<file path="src/rtl/sig_a_pkg.sv">
// Shared types and constants for the sig_A debouncer.
// Latency: n/a (declarations only).
// Backpressure: n/a (declarations only).
package sig_a_pkg;

  // Debouncer FSM: each level has a resting state and a qualifying state.
  typedef enum logic [1:0] {
    IDLE_LOW   = 2'd0,
    CHECK_HIGH = 2'd1,
    IDLE_HIGH  = 2'd2,
    CHECK_LOW  = 2'd3
  } deb_state_t;

  localparam int GLITCH_CNT_W = 8;

  // Saturation ceiling and unit increment for the glitch counter.
  localparam logic [GLITCH_CNT_W-1:0] GLITCH_CNT_MAX = '1;
  localparam logic [GLITCH_CNT_W-1:0] GLITCH_CNT_ONE = GLITCH_CNT_W'(1);

  // True in the resting states, where the delivered level matches the input.
  function automatic logic is_idle(input deb_state_t s);
    return (s == IDLE_LOW) || (s == IDLE_HIGH);
  endfunction

  // Resting state that corresponds to a given delivered level.
  function automatic deb_state_t idle_for(input logic level);
    return level ? IDLE_HIGH : IDLE_LOW;
  endfunction

  // Qualifying state entered when the input starts to differ from a level.
  function automatic deb_state_t check_from(input logic level);
    return level ? CHECK_LOW : CHECK_HIGH;
  endfunction

endpackage

</file>
<file path="src/rtl/bit_synchronizer.sv">
// Multi-flop synchroniser bringing one asynchronous bit into the clk domain.
// Latency: STAGES cycles from capture in stage 1 to appearance on q.
// Backpressure: none; samples every cycle.
module bit_synchronizer #(
  parameter int STAGES = 2
) (
  input  logic clk,
  input  logic rst_n,
  input  logic d,
  output logic q
);

  logic [STAGES-1:0] chain;

  // Shift the raw bit through the chain; reset clears every stage to 0.
  always_ff @(posedge clk or negedge rst_n) begin
    if (!rst_n) begin
      chain <= '0;
    end else begin
      chain <= {chain[STAGES-2:0], d};
    end
  end

  assign q = chain[STAGES-1];

endmodule

</file>
<file path="src/rtl/sig_a_debouncer.sv">
// Debounces sig_a_raw: commits a new level after STABLE_CYCLES agreeing samples.
// Latency: SYNC_STAGES + STABLE_CYCLES cycles from raw capture to committed edge.
// Backpressure: none; input sampled every cycle, outputs are registered levels/pulses.
module sig_a_debouncer
  import sig_a_pkg::*;
#(
  parameter int SYNC_STAGES   = 2,
  parameter int STABLE_CYCLES = 4,
  parameter int CNT_W         = $clog2(STABLE_CYCLES + 1)
) (
  input  logic                    clk,
  input  logic                    rst,
  input  logic                    sig_a_raw,
  output logic                    sig_a,
  output logic                    stable,
  output logic                    rise_pulse,
  output logic                    fall_pulse,
  output logic [GLITCH_CNT_W-1:0] glitch_cnt
);

  // cnt == CNT_LAST means this agreeing sample is the STABLE_CYCLES-th one.
  localparam logic [CNT_W-1:0] CNT_LAST = CNT_W'(STABLE_CYCLES - 1);
  localparam logic [CNT_W-1:0] CNT_ONE  = CNT_W'(1);
  // With a single required sample there is nothing to qualify: commit from idle.
  localparam bit DIRECT_COMMIT = (STABLE_CYCLES == 1);

  logic                    sync;
  logic                    differs;
  logic                    commit;

  deb_state_t              state_q, state_d;
  logic [CNT_W-1:0]        cnt_q, cnt_d;
  logic                    sig_a_q, sig_a_d;
  logic                    stable_q, stable_d;
  logic                    rise_q, rise_d;
  logic                    fall_q, fall_d;
  logic [GLITCH_CNT_W-1:0] glitch_q, glitch_d;

  bit_synchronizer #(
    .STAGES (SYNC_STAGES)
  ) u_sync (
    .clk   (clk),
    .rst_n (rst),
    .d     (sig_a_raw),
    .q     (sync)
  );

  assign differs = (sync != sig_a_q);

  // Next-state, counter, commit and glitch accounting.
  always_comb begin
    state_d  = state_q;
    cnt_d    = cnt_q;
    sig_a_d  = sig_a_q;
    rise_d   = 1'b0;
    fall_d   = 1'b0;
    glitch_d = glitch_q;
    commit   = 1'b0;

    case (state_q)
      IDLE_LOW, IDLE_HIGH: begin
        if (differs) begin
          if (DIRECT_COMMIT) begin
            commit = 1'b1;
          end else begin
            state_d = check_from(sig_a_q);
            cnt_d   = CNT_ONE;
          end
        end
      end

      CHECK_HIGH, CHECK_LOW: begin
        if (differs) begin
          if (cnt_q == CNT_LAST) begin
            commit = 1'b1;
          end else begin
            cnt_d = cnt_q + CNT_ONE;
          end
        end else begin
          // Input fell back before qualifying: abandon and record the glitch.
          state_d = idle_for(sig_a_q);
          cnt_d   = '0;
          if (glitch_q != GLITCH_CNT_MAX) begin
            glitch_d = glitch_q + GLITCH_CNT_ONE;
          end
        end
      end

      default: begin
        state_d = idle_for(sig_a_q);
        cnt_d   = '0;
      end
    endcase

    // A commit flips the level and lands in the resting state of the new level,
    // so the pulse and the level change are registered on the same edge.
    if (commit) begin
      sig_a_d = ~sig_a_q;
      state_d = idle_for(~sig_a_q);
      cnt_d   = '0;
      rise_d  = ~sig_a_q;
      fall_d  = sig_a_q;
    end
  end

  // Stability flag tracks the state being entered, so it is already high
  // on the edge that presents a commit.
  always_comb begin
    stable_d = is_idle(state_d);
  end

  // FSM state and qualification counter.
  always_ff @(posedge clk or negedge rst) begin
    if (!rst) begin
      state_q <= IDLE_LOW;
      cnt_q   <= '0;
    end else begin
      state_q <= state_d;
      cnt_q   <= cnt_d;
    end
  end

  // Registered outputs: level, stability flag, edge pulses, glitch count.
  always_ff @(posedge clk or negedge rst) begin
    if (!rst) begin
      sig_a_q  <= 1'b0;
      stable_q <= 1'b1;
      rise_q   <= 1'b0;
      fall_q   <= 1'b0;
      glitch_q <= '0;
    end else begin
      sig_a_q  <= sig_a_d;
      stable_q <= stable_d;
      rise_q   <= rise_d;
      fall_q   <= fall_d;
      glitch_q <= glitch_d;
    end
  end

  assign sig_a      = sig_a_q;
  assign stable     = stable_q;
  assign rise_pulse = rise_q;
  assign fall_pulse = fall_q;
  assign glitch_cnt = glitch_q;

endmodule

</file>
<file path="config.mk">
export PLATFORM = ihp-sg13g2
export DESIGN_NAME = sig_a_debouncer
export DESIGN_NICKNAME = d
export VERILOG_FILES = /design/src/rtl/sig_a_pkg.sv /design/src/rtl/bit_synchronizer.sv /design/src/rtl/sig_a_debouncer.sv
export SDC_FILE = /design/constraint.sdc
export NUM_CORES = 1
export LEC_CHECK = 0
export BUFFER_PORTS_ARGS = -buffer_cell sg13g2_buf_2
export CAP_MARGIN = 20
export CORE_AREA = 20 20 83 86
export DETAILED_ROUTE_END_ITERATION = 10
export DIE_AREA = 0 0 103 106
export PLACE_DENSITY_LB_ADDON = 0.1
export SYNTH_ARGS = -nofsm -noshare
export SYNTH_HDL_FRONTEND = slang
export SYNTH_SLANG_ARGS = --single-unit
</file>
<file path="constraint.sdc">
create_clock -name clk -period 1.1 [get_ports clk]
set_input_delay 0.11 -clock clk [delete_from_list [all_inputs] [get_ports clk]]
set_output_delay 0.11 -clock clk [all_outputs]
set_load 0.01 [all_outputs]
</file>
==> results of run 1 <==
## power by group through the flow
stage                     combinational (µW)  sequential, µW  clock (µW)
after floorplan                          292            1310           0
after global placement                   465            1300           0
after detailed placement                 470            1300           0
after CTS                                477            1280         247
after global routing                     547            1310         273
final                                    478            1280         240
## synthesized netlist by cell type
library cell	count	share of area
dfrbpq_1	18	0.63
nand4_1	3	0.023
and2_1	2	0.013
nor3_1	2	0.013
buf_8	1	0.017
inv_1	7	0.027
nand2_1	6	0.031
a21o_1	1	0.0090
nand3_1	5	0.032
buf_4	1	0.010
nor3_2	1	0.012
a21oi_1	11	0.071
nand3b_1	1	0.0090
nor2b_1	2	0.013
xor2_1	1	0.010
o21ai_1	2	0.013
nor2_1	10	0.052
and4_1	1	0.010
or2_1	1	0.0065
## kinds of logic (layout without fill, tap and decap cells)
group,count (synthesis),count (layout),share of synthesized area
AOI/OAI and AO/OA,14,14,0.0930
xor gates and xnor gates,1,1,0.0103
buffers and inverters,9,36,0.0543
DFF,18,18,0.628
and+or+nand+nor,34,34,0.214
## per-layer routing
metal	part of all wire	wire (µm)
Metal5	0	0
Metal4	0.0027	6
Metal3	0.45	993
Metal2	0.54	1200
## sequential cells by signal, indices dropped and copies added (netlist names)
signal        flops
fall_pulse        1
state_q           1
glitch_cnt        8
rise_pulse        1
stable            1
sig_a             1
cnt_q             3
u_sync.chain      2
## worst paths after layout
path                                                 from                        end  cells past startpoint
worst max-delay path                    sig_a$_DFFE_PN0P_  glitch_cnt[6]$_DFFE_PN0P_                      5
worst max register to register          sig_a$_DFFE_PN0P_  glitch_cnt[6]$_DFFE_PN0P_                      5
max in group asynchronous                             rst       state_q[0]$_DFF_PN0_                      2
min in group clk                u_sync.chain[0]$_DFF_PN0_  u_sync.chain[1]$_DFF_PN0_                      0
worst min register to register  u_sync.chain[0]$_DFF_PN0_  u_sync.chain[1]$_DFF_PN0_                      0
worst min-delay path                                  rst  glitch_cnt[7]$_DFFE_PN0P_                      1
## layout make-up
type                    count  area [µm²]
multi-input cells          49         446
inverters                   7        38.1
clock inverters             2        10.9
repair buffers             22         196
flip-flops and latches     18         882
fillers                   252        2160
clock buffers               5        45.4
## what timing repair did
action                                  4_1_cts  5_1_grt
hold endpoints to repair                      1        0
setup buffers                                 0        2
endpoints found under the setup margin        0        1
hold buffers                                  1        0
## stage by stage
stage / instances / hold WS [ns] / setup WS [ns] / area [µm²] / total power, µW
4_1_cts: 101 / 0.150 / 0.0726 / 1600 / 2010
3_3_place_gp: 93 / 0.185 / 0.136 / 1530 / 1760
2_1_floorplan: 76 / 0.142 / 0.210 / 1400 / 1600
6_report: 103 / 0.147 / 0.102 / 1620 / 2000
5_1_grt: 103 / 0.133 / 0.00710 / 1620 / 2130
3_5_place_dp: 93 / 0.186 / 0.0927 / 1530 / 1770
==> results.yml, run 1 <==
floorplan:
  die_h_um: 106
  rows: 16
  io_pins: 15
  start_util: 0.372
  die_area_um2: 10900
  die_w_um: 103
  nWellTaps: 0
  core_area_um2: 3770
synth:
  syn_inst: 76
  synth_area_um2: 1400
  yosysWarningCount: 1
  ys_seq_area_frac: 0.628
  synth_cell_types: 19
  synth_nets: 79
  ys_seq_elements: 18
  syn_area_per_cell_um2: 18.5
setup_path:
  crit_type: "register to register"
  cp.arrival_ns: 1.08
  crit_slowest_cell: "dfrbpq_1"
  crit_fanout: 5
  cp_top_family: "simple AND/OR/NAND/NOR gates"
  worstPathCellList: "xor2_1 > buf_2 > nor3_2 > nand4_1 > nor2b_1"
  reg2reg_slack_ns: 0.10
  endpoint_kind: "register"
  required_ns: 1.19
  start_kind: "register"
  path_buf_inv: 1
  critPathMaxStageDelay_ns: 0.22
clocking:
  clk_pin_slew_ns: 0.06
  numCtsBuffers: 5
  ctsLongestPathBuffers: 2
  cts_sinks: 18
  cts_tree: "done"
  cts_resized: 0
  cts_htree_levels: 2
  insertion_delay_ns: 0.19
  root_buffer: "buf_2"
grt:
  grtUsagemetal3: 0.0510
  busiest_layer: "Metal2"
  antenna_found_initial: 0
  grt_pass1_vias: 594
  grtUsagemetal2: 0.0786
  grt_pass1_wl_mm: 3.56
  track_usage: 0.0314
  overflow: 0
  grt_use_metal4: 0
  grt_max_degree: 9
power_and_ir_drop:
  max-vdd-ir-drop_uv: 5930
  power.leakage_uw: 0.137
  pwr-share-comb: 0.239
  pwr-share-clk: 0.120
  p_per_area_nw_per_um2: 1240
  seq_power_share: 0.641
  switching_share: 0.264
  p_int_uw: 1470
  p_sw_uw: 528
sta:
  slew-limit-headroom: 0.907
  tightest_slew_ns: 0.232
  rsz0062_at_grt: "no"
  setup_violations: 0
  fin_worst_skew_ns: 0.00953
  finalHoldViolCount: 0
  drv_slew: 0
  period_share: 0.908
  drv_fanout: 0
  tns_ns: 0
  period_needed_ns: 0.998
  max_freq_mhz: 1000
cells_and_area:
  fin_util: 0.429
  drive_gt1_frac: 0.204
  layout_commonest_cell: "buf_2"
  final_nets: 106
  final_cell_mix: "buf_2, dfrbpq_1, a21oi_1"
  diodes: 0
  areaGrowthSynthToFinish_pct: 15.2
placement:
  io_buffers: 14
  dp_hpwl_mm: 1.63
  gp_congestion: 0.486
route:
  routed_wl_mm: 2.20
  post_drt_wl_per_cell_um: 21.3
  route.detailed.drc: 0
  drt.antenna.violating_nets: 0
  drtIter0Drc: 39
  vias: 586
  avgViaCountPerCell: 5.69
  firstDrtPassIters: 4
hold_path:
  hold_path_class: "input port to asynchronous set/reset pin"
outcome:
  outcome: "complete, no violations"
run:
  max_cap_viol_count: 0
Power figures use the tool's default switching activity.
==> run 2: changes to the inputs <==
- GPL_TIMING_DRIVEN: unset -> 0
==> results.yml, run 2 (synthesized netlist as in run 1, its figures left out) <==
outcome:
  outcome: "complete, no violations"
power_and_ir_drop:
  pwr-share-clk: 0.114
  p_per_area_nw_per_um2: 1240
  max-vdd-ir-drop_uv: 5240
  pwr-share-comb: 0.252
  switching_share: 0.260
  p_sw_uw: 536
  seq_power_share: 0.633
  power.leakage_uw: 0.136
  p_int_uw: 1520
floorplan:
  die_h_um: 106
  die_w_um: 103
  io_pins: 15
  start_util: 0.372
  core_area_um2: 3770
  die_area_um2: 10900
  rows: 16
  nWellTaps: 0
cells_and_area:
  drive_gt1_frac: 0.250
  areaGrowthSynthToFinish_pct: 18.0
  largest_reg_flops: 8
  diodes: 0
  regArea_um2: 885
  final_nets: 107
  multi_input_area_um2: 450
  nFillCells: 243
  postLayoutCellArea_um2: 1660
  final_cell_mix: "buf_2, dfrbpq_1, a21oi_1"
  layoutNonFillerInstCount: 104
  layout_commonest_cell: "buf_2"
  fin_util: 0.439
clocking:
  ctsLongestPathBuffers: 2
  cts_tree: "done"
  clk_pin_slew_ns: 0.06
  insertion_delay_ns: 0.19
  cts_htree_levels: 2
  numCtsBuffers: 5
  root_buffer: "buf_2"
  cts_sinks: 18
setup_path:
  endpoint_kind: "register"
  cp.arrival_ns: 1.06
  crit_type: "register to register"
  crit_fanout: 8
  start_kind: "register"
  required_ns: 1.17
route:
  drt.antenna.violating_nets: 0
  routed_wl_mm: 2.27
  drtIter0Drc: 45
  metal4WireLength_um: 3
  post_drt_wl_per_cell_um: 21.8
  metal2_length_mm: 1.28
  avgViaCountPerCell: 5.71
  firstDrtPassIters: 2
  wl_metal3_um: 993
  route.detailed.drc: 0
  top_layer: "Metal4"
  vias: 594
sta:
  period_share: 0.901
  max_freq_mhz: 1010
  fin_worst_skew_ns: 0.0101
  setup_violations: 0
  drv_fanout: 0
  period_needed_ns: 0.991
  finalHoldViolCount: 0
  hold_ws_ns: 0.112
  slew-limit-headroom: 0.896
  tightest_slew_ns: 0.260
  rsz0062_at_grt: "no"
  drv_slew: 0
  tns_ns: 0
grt:
  antenna_found_initial: 0
  overflow: 0
  grt_max_degree: 9
  track_usage: 0.0322
  grt_pass1_vias: 609
  grt_pass1_wl_mm: 3.56
placement:
  io_buffers: 14
  dpl_cell_area_um2: 1560
  gp_congestion: 0.488
  post-place-cells: 94
  dp_hpwl_mm: 1.63
run:
  max_cap_viol_count: 0
hold_path:
  hold_path_class: "input port to asynchronous set/reset pin"
==> run 2: changes by cell type in the layout (fill, tap and decap cells not counted) <==
cell	previous run	this run
nor2_1	10	9
dfrbpq_1	18	16
buf_1	6	5
dfrbpq_2	0	2
nor2_2	0	1
buf_4	0	1
buf_8	0	1
==> run 2: worst max-delay path: stages, from the launching register on <==
cell	delay, ns
dfrbpq_2	0.22
buf_8	0.09
nand4_1	0.16
nor3_2	0.19
nand4_1	0.14
nor2b_1	0.09
==> run 2: layer usage <==
layer	vias to the layer above	GRT usage
Metal2	267	0.0818
Metal5	-	0
Metal1	325	-
Metal4	0	0
Metal3	2	0.0513
==> run 2: final timing paths <==
path / end / startpoint / slack, ns / depth (start not counted)
min in group clk: u_sync.chain[1]$_DFF_PN0_ / u_sync.chain[0]$_DFF_PN0_ / 0.20 / 0
hold / removal: glitch_cnt[3]$_DFFE_PN0P_ / rst / 0.11 / 1
hold reg to reg: u_sync.chain[1]$_DFF_PN0_ / u_sync.chain[0]$_DFF_PN0_ / 0.20 / 0
setup / recovery: glitch_cnt[6]$_DFFE_PN0P_ / state_q[0]$_DFF_PN0_ / 0.11 / 5
setup reg to reg: glitch_cnt[6]$_DFFE_PN0P_ / state_q[0]$_DFF_PN0_ / 0.11 / 5
max in group asynchronous: u_sync.chain[1]$_DFF_PN0_ / rst / 0.41 / 3
==> run 2: through the flow <==
| step | power [µW] | setup slack, ns |
|---|---|---|
| CTS | 2080 | 0.0149 |
| detailed placement | 1820 | -0.0356 |
| global route | 2190 | 0.0260 |
| floorplan | 1600 | 0.210 |
| finish | 2060 | 0.109 |
| global placement | 1790 | 0.119 |
==> run 2: final cells by class <==
class                   count  area share
multi-input cells          49       0.272
inverters                   7      0.0230
clock inverters             2     0.00657
clock buffers               5      0.0274
flip-flops and latches     18       0.535
repair buffers             22       0.128
plain buffers               1     0.00876
==> run 2: timing repair <==
item                       4_1_cts  5_1_grt
pin swaps                        4        4
hold buffers                     1        0
hold endpoints to repair         1        0
setup endpoints to repair        6        9
resized for setup                3        4
cloned                           0        0
setup buffers                    2        1
==> run 2: power groups by stage <==
stage                     clock (µW)  combinational, µW  sequential, µW
final                            236                519            1300
after global routing             275                586            1330
after CTS                        249                539            1290
after detailed placement           0                516            1300
after global placement             0                488            1300
after floorplan                    0                292            1310
==> run 3: changes to the inputs <==
- clock period: 1.1 -> 1.16 ns (I/O delays scaled with it)
==> results.yml, run 3 (synthesized netlist as in run 1, its figures left out) <==
floorplan:
  core_area_um2: 3770
  io_pins: 15
  die_w_um: 103
  start_util: 0.372
  rows: 16
  die_area_um2: 10900
  die_h_um: 106
  nWellTaps: 0
grt:
  grt_pass1_wl_mm: 3.55
  track_usage: 0.0321
  grt_pass1_vias: 604
  antenna_found_initial: 0
  overflow: 0
  grt_max_degree: 9
placement:
  dp_hpwl_mm: 1.63
  gp_congestion: 0.488
  io_buffers: 14
  dpl_cell_area_um2: 1560
  dp_slack_ns: 0.0244
setup_path:
  start_kind: "register"
  endpoint_kind: "register"
  crit_start: "state_q[0]$_DFF_PN0_"
  r2r_start: "state_q[0]$_DFF_PN0_"
  r2r-end: "glitch_cnt[5]$_DFFE_PN0P_"
  ff2ff_path_depth: 7
  required_ns: 1.24
  cp.arrival_ns: 1.14
  cp_top_family: "simple AND/OR/NAND/NOR gates"
  reg2reg_slack_ns: 0.1
  crit_slowest_cell: "dfrbpq_2"
  crit_fanout: 8
  path_depth: 7
  critPathMaxStageDelay_ns: 0.20
  crit_type: "register to register"
  worstPathCellList: "buf_8 > buf_4 > nand4_1 > nor3_2 > buf_1 > nor2_1 > a21oi_1"
  worstSetupEndpoint: "glitch_cnt[5]$_DFFE_PN0P_"
  path_buf_inv: 3
clocking:
  cts_htree_levels: 2
  cts_sinks: 18
  insertion_delay_ns: 0.19
  root_buffer: "buf_2"
  clk_pin_slew_ns: 0.06
  ctsLongestPathBuffers: 2
  cts_tree: "done"
  numCtsBuffers: 5
route:
  firstDrtPassIters: 3
  vias: 590
  drtIter0Drc: 35
  routed_wl_mm: 2.24
  post_drt_wl_per_cell_um: 21.5
  route.detailed.drc: 0
  drt.antenna.violating_nets: 0
  avgViaCountPerCell: 5.67
sta:
  slew-limit-headroom: 0.899
  max_freq_mhz: 942
  rsz0062_at_grt: "no"
  layout_setup_ws_ns: 0.0989
  fin_worst_skew_ns: 0.00965
  period_share: 0.915
  setup_violations: 0
  drv_fanout: 0
  tns_ns: 0
  tightest_slew_ns: 0.252
  finalHoldViolCount: 0
  drv_slew: 0
  period_needed_ns: 1.06
cells_and_area:
  postLayoutCellArea_um2: 1660
  diodes: 0
  largest_reg_flops: 8
  layout_commonest_cell: "buf_2"
  nFillCells: 243
  drive_gt1_frac: 0.250
  final_cell_mix: "buf_2, dfrbpq_1, a21oi_1"
  fin_util: 0.440
  final_nets: 107
  areaGrowthSynthToFinish_pct: 18.3
power_and_ir_drop:
  max-vdd-ir-drop_uv: 4830
  p_sw_uw: 508
  pwr-share-clk: 0.114
  power.total_uw: 1960
  power.leakage_uw: 0.137
  pwr-share-comb: 0.260
  switching_share: 0.259
  seq_power_share: 0.626
  p_per_area_nw_per_um2: 1180
  p_int_uw: 1450
run:
  max_cap_viol_count: 0
hold_path:
  hold_path_class: "input port to asynchronous set/reset pin"
outcome:
  outcome: "complete, no violations"
## run 3: cell count changes in the layout (fill, tap and decap cells not counted)
cell	previous run	this run
dfrbpq_1	16	17
buf_4	1	2
buf_1	5	4
dfrbpq_2	2	1
## run 3: routing by layer
layer   global-route usage  vias to the layer above  wire length [µm]
Metal5                   0                        -                 0
Metal4                   0                        0                 2
Metal3              0.0510                        2               999
Metal2              0.0818                      263              1240
Metal1                   -                      325                 -
## run 3: metrics by stage
stage	hold WS, ns	std cells
after floorplan	0.148	76
after global placement	0.185	90
after detailed placement	0.187	94
after CTS	0.00428	101
after global routing	0.0882	104
final	0.117	104
## run 3: timing repair
action,CTS,global route
gates resized for setup,0,5
setup endpoints to repair,0,8
hold endpoints to repair,0,1
hold buffers,0,1
setup buffers,0,2
## run 3: power by group through the flow
stage	clock [µW]	sequential, µW	combinational, µW
6_report	224	1230	509
5_1_grt	261	1250	576
4_1_cts	236	1220	494
3_3_place_gp	0	1230	463
3_5_place_dp	0	1240	489
2_1_floorplan	0	1240	277
## run 3: worst register-to-register path, delay by kind of cell (launching register included)
family / cells / stage delay, ns
AO/OA/AOI/OAI: 1 / 0.06
flip-flops: 1 / 0.20
buffers and inverters: 3 / 0.29
AND/OR/NAND/NOR: 3 / 0.40
## run 3: worst min path at each step
stage / end / slack [ns]
finish: glitch_cnt[3]$_DFFE_PN0P_ / 0.12
global route: glitch_cnt[3]$_DFFE_PN0P_ / 0.09
CTS: u_sync.chain[0]$_DFF_PN0_ / 0.004
detailed placement: u_sync.chain[1]$_DFF_PN0_ / 0.19
global placement: u_sync.chain[1]$_DFF_PN0_ / 0.19
floorplan: u_sync.chain[0]$_DFF_PN0_ / 0.15
## run 3: cell type report
cell class | instances | area [µm²] | area share
buffer | 2 | 38.1 | 0.0229
inverter | 7 | 38.1 | 0.0229
timing repair buffer | 21 | 196 | 0.118
clock inverter | 2 | 10.9 | 0.00655
sequential | 18 | 884 | 0.532
clock buffer | 5 | 45.4 | 0.0273
multi-input combinational | 49 | 450 | 0.271
